--- src/rtl/brick_collision_detector_pkg.sv ---
// Shared types for the brick collision detector.
//   edge_code_t  : {Left,Top,Right,Bottom} edge code of one brick pixel
//   EDGE_*       : bit positions inside edge_code_t
//   coll_state_t : frame-tracking FSM state
package collision_pkg;

  typedef logic [3:0] edge_code_t;

  localparam int EDGE_LEFT   = 3;
  localparam int EDGE_TOP    = 2;
  localparam int EDGE_RIGHT  = 1;
  localparam int EDGE_BOTTOM = 0;

  typedef enum logic [0:0] {
    WAIT_SOF = 1'b0,
    COLLECT  = 1'b1
  } coll_state_t;

endpackage

--- src/rtl/brick_collision_detector_if.sv ---
// Collision report channel from the detector (master) to the game controller (slave).
// Handshake: collisionValid rises with a report and stays high, with
// collisionEdgeCode/collisionPixelCount/collisionOverrun stable, until a cycle in
// which collisionAck=1; it drops on the following edge. Ack with valid=0 is ignored.
//   collisionValid      report pending
//   collisionEdgeCode   OR of all overlap edge codes of the reported frame
//   collisionPixelCount overlap pixels of the reported frame (saturated)
//   collisionOverrun    a pending report was overwritten before it was acked
//   collisionAck        controller consumed the report
interface brick_collision_detector_if #(
  parameter int COUNT_WIDTH = 12
);
  import collision_pkg::*;

  logic                   collisionValid;
  edge_code_t             collisionEdgeCode;
  logic [COUNT_WIDTH-1:0] collisionPixelCount;
  logic                   collisionOverrun;
  logic                   collisionAck;

  modport master (
    output collisionValid,
    output collisionEdgeCode,
    output collisionPixelCount,
    output collisionOverrun,
    input  collisionAck
  );

  modport slave (
    input  collisionValid,
    input  collisionEdgeCode,
    input  collisionPixelCount,
    input  collisionOverrun,
    output collisionAck
  );

endinterface

--- src/rtl/brick_collision_detector_frame_overlap_accum.sv ---
// Per-frame overlap accumulator.
//   clk, resetN   pixel clock, asynchronous active-low reset
//   clear_i       frame boundary: drop the old frame's totals
//   hit_i         counted overlap pixel this cycle (already qualified by the FSM)
//   code_i        brick edge code, only looked at when hit_i=1
//   acc_edge_o    OR of edge codes seen so far this frame
//   acc_count_o   overlap pixels this frame, saturating at all-ones
//   first_hit_o   one-cycle pulse the cycle after the frame's first overlap
module frame_overlap_accum
  import collision_pkg::*;
#(
  parameter int COUNT_WIDTH = 12
) (
  input  logic                   clk,
  input  logic                   resetN,
  input  logic                   clear_i,
  input  logic                   hit_i,
  input  edge_code_t             code_i,
  output edge_code_t             acc_edge_o,
  output logic [COUNT_WIDTH-1:0] acc_count_o,
  output logic                   first_hit_o
);

  localparam logic [COUNT_WIDTH-1:0] COUNT_ONE = {{(COUNT_WIDTH-1){1'b0}}, 1'b1};

  edge_code_t             edge_q, edge_d;
  logic [COUNT_WIDTH-1:0] count_q, count_d;
  logic                   seen_q, seen_d;
  logic                   first_q, first_d;

  always_comb begin
    edge_d  = edge_q;
    count_d = count_q;
    seen_d  = seen_q;
    first_d = 1'b0;
    if (clear_i) begin
      // An overlap on the boundary cycle already belongs to the new frame, so it
      // seeds the cleared totals. The mux keeps an undriven code out when hit_i=0.
      edge_d  = hit_i ? code_i : '0;
      count_d = hit_i ? COUNT_ONE : '0;
      seen_d  = hit_i;
      first_d = hit_i;
    end else if (hit_i) begin
      edge_d  = edge_q | code_i;
      count_d = (count_q == '1) ? count_q : count_q + COUNT_ONE;
      seen_d  = 1'b1;
      first_d = ~seen_q;
    end
  end

  always_ff @(posedge clk or negedge resetN) begin
    if (!resetN) begin
      edge_q  <= '0;
      count_q <= '0;
      seen_q  <= 1'b0;
      first_q <= 1'b0;
    end else begin
      edge_q  <= edge_d;
      count_q <= count_d;
      seen_q  <= seen_d;
      first_q <= first_d;
    end
  end

  assign acc_edge_o  = edge_q;
  assign acc_count_o = count_q;
  assign first_hit_o = first_q;

endmodule

--- src/rtl/brick_collision_detector.sv ---
// Brick collision detector: watches the player and brick drawing requests, counts
// overlapping pixels and the brick edges they touched over a frame, and on each
// startOfFrame publishes the previous frame's report on the report channel if it
// had at least MIN_OVERLAP_PIXELS overlaps.
//   clk, resetN                pixel clock, asynchronous active-low reset
//   startOfFrame               one-cycle frame-start pulse
//   playerDrawingRequest       player pixel opaque
//   brickDrawingRequest        brick pixel opaque (aligned with brickHitEdgeCode)
//   brickHitEdgeCode           edge code of the current brick pixel
//   firstHitPulse              one-cycle pulse after the first overlap of a frame
//   dbgState                   current FSM state
//   report                     collision report channel (master side)
module brick_collision_detector
  import collision_pkg::*;
#(
  parameter int MIN_OVERLAP_PIXELS = 4,
  parameter int COUNT_WIDTH        = 12
) (
  input  logic        clk,
  input  logic        resetN,
  input  logic        startOfFrame,
  input  logic        playerDrawingRequest,
  input  logic        brickDrawingRequest,
  input  edge_code_t  brickHitEdgeCode,
  output logic        firstHitPulse,
  output coll_state_t dbgState,
  brick_collision_detector_if.master report
);

  coll_state_t            state_q, state_d;
  logic                   valid_q, valid_d;
  edge_code_t             edge_q, edge_d;
  logic [COUNT_WIDTH-1:0] count_q, count_d;
  logic                   overrun_q, overrun_d;

  logic                   overlap;
  logic                   hit;
  logic                   publish;
  logic                   consume;
  edge_code_t             acc_edge;
  logic [COUNT_WIDTH-1:0] acc_count;
  logic                   first_hit;

  assign overlap = playerDrawingRequest & brickDrawingRequest;
  // Overlaps count while collecting, and also on the startOfFrame cycle that opens
  // a frame (including the very first one after WAIT_SOF).
  assign hit     = overlap & ((state_q == COLLECT) | startOfFrame);
  assign publish = startOfFrame & (state_q == COLLECT) &
                   (int'(acc_count) >= MIN_OVERLAP_PIXELS);
  assign consume = report.collisionAck & valid_q;

  frame_overlap_accum #(
    .COUNT_WIDTH (COUNT_WIDTH)
  ) u_accum (
    .clk         (clk),
    .resetN      (resetN),
    .clear_i     (startOfFrame),
    .hit_i       (hit),
    .code_i      (brickHitEdgeCode),
    .acc_edge_o  (acc_edge),
    .acc_count_o (acc_count),
    .first_hit_o (first_hit)
  );

  always_comb begin
    state_d = state_q;
    if (startOfFrame) begin
      state_d = COLLECT;
    end
  end

  always_comb begin
    valid_d   = valid_q;
    edge_d    = edge_q;
    count_d   = count_q;
    overrun_d = overrun_q;
    if (publish) begin
      // A publish beats a same-cycle ack; overrun only when an unacked report is lost.
      valid_d   = 1'b1;
      edge_d    = acc_edge;
      count_d   = acc_count;
      overrun_d = valid_q & ~report.collisionAck;
    end else if (consume) begin
      valid_d   = 1'b0;
      overrun_d = 1'b0;
    end
  end

  always_ff @(posedge clk or negedge resetN) begin
    if (!resetN) begin
      state_q   <= WAIT_SOF;
      valid_q   <= 1'b0;
      edge_q    <= '0;
      count_q   <= '0;
      overrun_q <= 1'b0;
    end else begin
      state_q   <= state_d;
      valid_q   <= valid_d;
      edge_q    <= edge_d;
      count_q   <= count_d;
      overrun_q <= overrun_d;
    end
  end

  assign report.collisionValid      = valid_q;
  assign report.collisionEdgeCode   = edge_q;
  assign report.collisionPixelCount = count_q;
  assign report.collisionOverrun    = overrun_q;
  assign firstHitPulse              = first_hit;
  assign dbgState                   = state_q;

endmodule

--- src/flat_wrapper.sv ---
// flat-port wrapper written by rule: the top's interface ports become plain ports
module brick_collision_detector_flat import collision_pkg::*;
#(
  parameter int MIN_OVERLAP_PIXELS = 4,
  parameter int COUNT_WIDTH        = 12
)
  (clk, resetN, startOfFrame, playerDrawingRequest, brickDrawingRequest, brickHitEdgeCode, firstHitPulse, dbgState, report_collisionValid, report_collisionEdgeCode, report_collisionPixelCount, report_collisionOverrun, report_collisionAck);
  brick_collision_detector_if #(.COUNT_WIDTH(COUNT_WIDTH)) report_i ();
  input  logic clk;
  input  logic resetN;
  input  logic startOfFrame;
  input  logic playerDrawingRequest;
  input  logic brickDrawingRequest;
  input  edge_code_t brickHitEdgeCode;
  output logic firstHitPulse;
  output coll_state_t dbgState;
  output wire logic [$bits(report_i.collisionValid)-1:0] report_collisionValid;
  output wire logic [$bits(report_i.collisionEdgeCode)-1:0] report_collisionEdgeCode;
  output wire logic [$bits(report_i.collisionPixelCount)-1:0] report_collisionPixelCount;
  output wire logic [$bits(report_i.collisionOverrun)-1:0] report_collisionOverrun;
  input wire logic [$bits(report_i.collisionAck)-1:0] report_collisionAck;
  assign report_collisionValid = report_i.collisionValid;
  assign report_collisionEdgeCode = report_i.collisionEdgeCode;
  assign report_collisionPixelCount = report_i.collisionPixelCount;
  assign report_collisionOverrun = report_i.collisionOverrun;
  assign report_i.collisionAck = report_collisionAck;
  brick_collision_detector #(.MIN_OVERLAP_PIXELS(MIN_OVERLAP_PIXELS), .COUNT_WIDTH(COUNT_WIDTH)) u_core (.clk(clk), .resetN(resetN), .startOfFrame(startOfFrame), .playerDrawingRequest(playerDrawingRequest), .brickDrawingRequest(brickDrawingRequest), .brickHitEdgeCode(brickHitEdgeCode), .firstHitPulse(firstHitPulse), .dbgState(dbgState), .report(report_i));
endmodule
--- config.mk ---
export PLATFORM = ihp-sg13g2
export DESIGN_NAME = brick_collision_detector_flat
export DESIGN_NICKNAME = d
export VERILOG_FILES = /design/src/rtl/brick_collision_detector_pkg.sv /design/src/rtl/brick_collision_detector_if.sv /design/src/rtl/brick_collision_detector_frame_overlap_accum.sv /design/src/rtl/brick_collision_detector.sv /design/src/flat_wrapper.sv
export SDC_FILE = /design/constraint.sdc
export NUM_CORES = 1
export LEC_CHECK = 0
export ABC_AREA = 1
export BUFFER_PORTS_ARGS = -buffer_cell sg13g2_buf_2
export CORE_ASPECT_RATIO = 1.25
export CORE_MARGIN = 22
export CORE_UTILIZATION = 60
export CTS_BUF_LIST = sg13g2_buf_8 sg13g2_buf_16
export CTS_CLUSTER_SIZE = 5
export DETAILED_ROUTE_END_ITERATION = 8
export GPL_TIMING_DRIVEN = 0
export MAX_ROUTING_LAYER = Metal4
export PLACE_DENSITY = 0.94
export SLEW_MARGIN = 20
export SYNTH_ARGS = -nofsm -noshare
export SYNTH_HDL_FRONTEND = slang
export SYNTH_HIERARCHICAL = 1
export SYNTH_SLANG_ARGS = --single-unit
--- constraint.sdc ---
create_clock -name clk -period 2.75 [get_ports clk]
set_input_delay 0.55 -clock clk [delete_from_list [all_inputs] [get_ports clk]]
set_output_delay 0.55 -clock clk [all_outputs]
set_load 0.05 [all_outputs]
==> flow_summary.ini, run 1 <==
[worst_setup_path]
slowest_stage = nand4_1
criticalPathCategory = flip-flop to flip-flop
r2r_end = u_core/u_accum/acc_count_o[5]
rrSetupSlack_ns = 1.03
cp-startpoint = u_core/u_accum/acc_count_o[2]
crit_required_ns = 2.80
reg2reg_from = u_core/u_accum/acc_count_o[2]
path_cells = inv_1, nor3_2, nand4_1, nor3_2, nand4_1, nand2_2, buf_8, buf_1, nand3_1, nand2_1
cp.arrival_ns = 1.77
reg2reg_depth = 10
startpoint_type = flip-flop
end_kind = flip-flop
cpPeakStageDelay_ns = 0.27
worstSetupEndpoint = u_core/u_accum/acc_count_o[5]
crit_fanout = 8

[timing]
relSlewSlack = 0.898
fmax_ghz = 0.580
final_hold_viol_count = 0
rsz0062_at_grt = no
setup_viol = 0
fin_ws_ns = 1.03
setup_tns_ns = 0
fin_crit_sh = 0.627
fin_crit_ns = 1.72
drv_fanout = 0
tightest_slew_ns = 0.257
fin_skew_ns = 0.00219
drv_slew = 0

[layout]
layout_common_cells = nand2_1 (44), dfrbpq_1 (37), buf_2 (30)
layoutNonFillerInstCount = 265
diodes = 0
drive_gt1_frac = 0.275
final_common_cell = nand2_1
final_nets = 274
syn2layout_area_growth_pct = 18.7

[grt]
grt_max_degree = 9
grt_pass1_vias = 1529
grt_use_total = 0.100
antenna_found_initial = 0
grt_pass1_wl_mm = 10.6
grt_overflow_total = 0

[run]
maxCapViolations = 0

[route]
wl_mm = 6.77
dr.pass1.iters = 4
route.detailed.drc = 0
first_iter_violations = 127
via_per_inst = 6.19
ant_nets = 0
vias = 1641
routedWlPerCell_um = 25.5

[synthesis]
syn_area_per_cell_um2 = 15.9
synth_seq_cells = 37
ys_types = 23
synth_cells = 207
yosys_warnings = 5
ys_seq_area_frac = 0.552
synthesis.area_mm2 = 0.00329
syn_nets = 217

[cts]
cts_sinks = 37
cts_hold_buf = 0
clockRootBuffer = buf_8
clkTransAtPathRegs_ns = 0.03
cts_setup_buffers = 0
clockBufferDepth = 2
htreeDepth = 3
numCtsBuffers = 9
postCtsResizedCells = 0
clk_latency_ns = 0.17
cts_tree = done

[placement]
hpwl_mm = 4.71
pre_cts_slack_ns = 1.07
io_buffers = 29
dp.cells = 253
place.gp.congestion = 0.611

[floorplanning]
die_width_um = 110
tap_cells = 0
dieArea_mm2 = 0.0140
rows = 21
start_util = 0.629
core_mm2 = 0.00522
die_h_um = 127
top_level_ports = 30

[pwr]
power_density_mw_per_mm2 = 379
leakage_uw = 0.115
power_uw = 1480
ir_worst_vdd_mv = 1.97

[hold_path]
hp-class = flip-flop to flip-flop

[run_status]
status = complete, no violations
-- kinds of logic (layout without fill, tap and decap cells) --
group | after synthesis | count (layout) | share of synthesized area
AOI/OAI and AO/OA | 9 | 9 | 0.0260
buffers and inverters | 25 | 83 | 0.0569
DFF | 37 | 37 | 0.552
and+or+nand+nor | 136 | 136 | 0.366
-- final cells by class --
type	count	area [um2]
repair buffers	46	386
multi-input cells	145	1290
clock buffers	9	212
inverters	18	102
plain buffers	7	85.3
clock inverters	3	16.3
fillers	205	1320
flip-flops and latches	37	1810
-- metal layers --
layer	vias to the layer above	part of all wire	wire length, um	track usage
Metal5	-	0	0	-
Metal1	815	-	-	-
Metal3	108	0.34	2310	0.0878
Metal2	718	0.56	3800	0.216
Metal4	0	0.097	658	0.00211
-- worst min path at each step --
stage | to | cells past startpoint | slack (ns) | from
6_report | u_core/u_accum/first_hit_o | 1 | 0.27 | u_core/u_accum/seen_q
5_1_grt | u_core/u_accum/first_hit_o | 1 | 0.29 | u_core/u_accum/seen_q
4_1_cts | u_core/u_accum/first_hit_o | 1 | 0.28 | u_core/u_accum/seen_q
2_1_floorplan | u_core/u_accum/first_hit_o | 1 | 0.25 | u_core/u_accum/seen_q
3_3_place_gp | u_core/u_accum/first_hit_o | 1 | 0.26 | u_core/u_accum/seen_q
3_5_place_dp | u_core/u_accum/first_hit_o | 1 | 0.27 | u_core/u_accum/seen_q
-- registers in the layout, indices dropped and copies added, names as in the netlist --
signal                             count
u_core/u_accum/seen_q                  1
u_core/u_accum/first_hit_o             1
u_core/report.collisionPixelCount     12
u_core/report.collisionValid           1
u_core/u_accum/acc_edge_o              4
u_core/report.collisionEdgeCode        4
u_core/u_accum/acc_count_o            12
u_core/report.collisionOverrun         1
u_core/dbgState                        1
-- cell usage after synthesis (all sizes together) --
cell	number	share of area
a21o	1	0.0039
a21oi	4	0.011
and2	1	0.0028
and3	1	0.0039
buf	7	0.026
dfrbpq	37	0.55
inv	18	0.031
nand2	68	0.18
nand2b	2	0.0072
nand3	28	0.077
nand4	2	0.0066
nor2	19	0.044
nor2b	3	0.0094
nor3	12	0.038
o21ai	4	0.011
-- metrics by stage --
step / hold WS [ns] / instance area [um2] / utilization
detailed placement: 0.269 / 3670 / 0.704
floorplan: 0.252 / 3290 / -
global route: 0.295 / 3900 / 0.747
CTS: 0.277 / 3900 / 0.747
finish: 0.271 / 3900 / 0.747
global placement: 0.263 / 3550 / 0.680
-- where the power goes --
part	switching, uW	internal, uW	total [uW]
clock	137	243	380
combinational	176	72.4	248
sequential	28.6	823	852
-- critical path, delay by kind of cell, from the launching register on --
kind | cells | cell delay [ns]
buffers and inverters | 3 | 0.35
DFF | 1 | 0.23
and+or+nand+nor | 7 | 1.03
Note: power is estimated with default switching activity, not from simulation.
==> run 2: changes to the inputs <==
--- a/config.mk
+++ b/config.mk
@@ -5,17 +5,17 @@
 export SDC_FILE = /design/constraint.sdc
 export NUM_CORES = 1
 export LEC_CHECK = 0
-export ABC_AREA = 1
+export ABC_AREA = 0
 export BUFFER_PORTS_ARGS = -buffer_cell sg13g2_buf_2
 export CORE_ASPECT_RATIO = 1.25
 export CORE_MARGIN = 22
-export CORE_UTILIZATION = 60
+export CORE_UTILIZATION = 51
 export CTS_BUF_LIST = sg13g2_buf_8 sg13g2_buf_16
 export CTS_CLUSTER_SIZE = 5
 export DETAILED_ROUTE_END_ITERATION = 8
 export GPL_TIMING_DRIVEN = 0
 export MAX_ROUTING_LAYER = Metal4
-export PLACE_DENSITY = 0.94
+export PLACE_DENSITY = 0.85
 export SLEW_MARGIN = 20
 export SYNTH_ARGS = -nofsm -noshare
 export SYNTH_HDL_FRONTEND = slang
==> constraint.sdc (replaced) <==
create_clock -name clk -period 1.5 [get_ports clk]
set_input_delay 0.3 -clock clk [delete_from_list [all_inputs] [get_ports clk]]
set_output_delay 0.3 -clock clk [all_outputs]
set_load 0.05 [all_outputs]
==> run 2 against run 1 <==
  * Global-route usage shrank 1.4 points
  * Register-to-register slack lost 0.91 ns
  * Setup slack lost 0.92 ns
  * Highest routed layer unchanged
  * Sequential power grew 54%
  * Die area grew 15%
  * Sequential cell count is the same
  * Core utilization shrank 13 points
  * Final cell count shrank 0.38%
  * Via count grew 8.2%
  * Clock skew is essentially flat
  * Largest power group unchanged
==> flow_summary.ini, run 2 <==
[pwr]
power_uw = 2110
ir_worst_vdd_mv = 4.33
power_density_mw_per_mm2 = 516
leakage_uw = 0.185

[floorplanning]
core_mm2 = 0.00666
die_h_um = 136
tap_cells = 0
dieArea_mm2 = 0.0160
die_width_um = 118
rows = 24
top_level_ports = 30
start_util = 0.520

[timing]
fin_skew_ns = 0.00212
hold_slack_ns = 0.289
rsz0062_at_grt = no
relSlewSlack = 0.814
fmax_ghz = 0.720
drv_fanout = 0
drv_slew = 0
fin_crit_sh = 0.926
setup_viol = 0
fin_crit_ns = 1.39
final_hold_viol_count = 0
tightest_slew_ns = 0.466

[placement]
io_buffers = 29
dp.cells = 252
hpwl_mm = 5.23
place.gp.congestion = 0.594
placed_area_mm2 = 0.00385

[worst_setup_path]
crit_required_ns = 1.54
startpoint_type = input pin
path_common_cell = buf_2
path_cells = buf_2, buf_2, buf_2, or2_1, and3_1, buf_2, buf_4, nand4_1, or3_2, a21oi_1
cpPeakStageDelay_ns = 0.19
r2r_end = u_core/u_accum/acc_count_o[3]
cp.arrival_ns = 1.43
reg2reg_from = u_core/dbgState
crit_fanout = 8
slowest_stage = or3_2
end_kind = flip-flop
reg2reg_depth = 9
cp-startpoint = startOfFrame
critPathTopFamily = simple AND/OR/NAND/NOR gates
rrSetupSlack_ns = 0.12
criticalPathCategory = input pin to flip-flop
path_buf_inv = 5

[route]
first_iter_violations = 134
ant_nets = 0
wl_mm = 6.69
route.detailed.drc = 0
via_per_inst = 6.73
dr.pass1.iters = 4
routedWlPerCell_um = 25.3
vias = 1776

[cts]
clk_latency_ns = 0.17
clkTransAtPathRegs_ns = 0.03
cts_setup_buffers = 0
cts_tree = done
clockRootBuffer = buf_8
cts_sinks = 37
htreeDepth = 3
clockBufferDepth = 2
numCtsBuffers = 9

[grt]
grt_pass1_vias = 1715
grt_max_degree = 9
antenna_found_initial = 0
grt_use_total = 0.0868
grt_overflow_total = 0
grt_pass1_wl_mm = 10.6

[synthesis]
synthSimpleGateAreaFrac = 0.323
yosys-top-cells-count = dfrbpq_1 (37), nand2_1 (27), nand4_1 (20)
syn_area_per_cell_um2 = 16.8
ys_top_cells_by_area = dfrbpq_1 (52%), nand4_1 (6.3%), nand2_1 (5.7%), nand3_1 (5.0%), a21oi_1 (3.4%)
syn_nets = 216
netlist.area_leader.share = 0.523
synth_comb_area_leader = simple AND/OR/NAND/NOR gates
yosys_warnings = 5
ys_seq_area_frac = 0.523
synth_seq_cells = 37
netlist.top_cell.by_area = dfrbpq_1
synthesis.area_mm2 = 0.00347
synthMuxAreaShare = 0.00524
synth_xor_area_frac = 0
synthMostInstantiatedCell = dfrbpq_1
synth-compound-area-share = 0.0968
ys.flop_type = dfrbpq_1
ys_types = 27
synth_cells = 206

[layout]
final_area_mm2 = 0.00410
seqCellArea_mm2 = 0.00181
diodes = 0
final_common_cell = dfrbpq_1
multi_input_area_mm2 = 0.00147
final_nets = 273
syn2layout_area_growth_pct = 18.2
drive_gt1_frac = 0.216
layoutNonFillerInstCount = 264
layout_common_cells = dfrbpq_1 (37), buf_2 (35), nand2_1 (27)
fillers = 354

[run]
maxCapViolations = 0

[hold_path]
worstHoldPathCells = 1
min_from = u_core/u_accum/seen_q
holdPathEnd = u_core/u_accum/first_hit_o
hp-class = flip-flop to flip-flop

[run_status]
status = complete, no violations
run 2: per-stage QoR:
step | setup slack, ns | util | setup TNS [ns]
after CTS | 0.0235 | 0.613 | 0
after detailed placement | -0.219 | 0.578 | -1.19
final | 0.110 | 0.615 | 0
after floorplan | 0.153 | - | 0
after global placement | -0.0252 | 0.560 | -0.0271
after global routing | 0.0112 | 0.615 | 0
run 2: worst max path at each step:
stage	endpoint	slack, ns	cells past startpoint
5_1_grt	u_core/u_accum/acc_count_o[3]	0.01	9
3_3_place_gp	u_core/u_accum/acc_count_o[1]	-0.03	8
4_1_cts	u_core/u_accum/acc_count_o[3]	0.02	9
3_5_place_dp	u_core/u_accum/acc_count_o[1]	-0.22	10
2_1_floorplan	u_core/u_accum/acc_count_o[3]	0.15	7
6_report	u_core/u_accum/acc_count_o[3]	0.11	10
run 2: kinds of logic after synthesis:
group | count (synthesis)
buffers and inverters | 22
AND/OR/NAND/NOR | 111
multiplexers | 1
AO/OA/AOI/OAI | 35
flip-flops | 37
run 2: what timing repair did:
item / in CTS / in global routing
endpoints found under the setup margin: 4 / 7
gates resized for setup: 2 / 4
hold buffers: 0 / 0
pin swaps: 0 / 0
run 2: cell type report:
cell class                 instances  area share
sequential                        37       0.443
multi-input combinational        147       0.360
timing repair buffer              46      0.0970
clock buffer                       9      0.0518
buffer                            12      0.0310
inverter                          10      0.0137
clock inverter                     3     0.00399
run 2: metal layers:
layer | vias up | routed length (um) | GRT usage
Metal1 | 904 | - | -
Metal2 | 802 | 3800 | 0.177
Metal3 | 70 | 2520 | 0.0818
Metal4 | 0 | 372 | 0.00341
Metal5 | - | 0 | -
run 2: where the power goes:
part	internal, uW	total (uW)	switching, uW
Clock	445	700	254
Sequential	1300	1310	11.0
Combinational	39.0	105	65.6
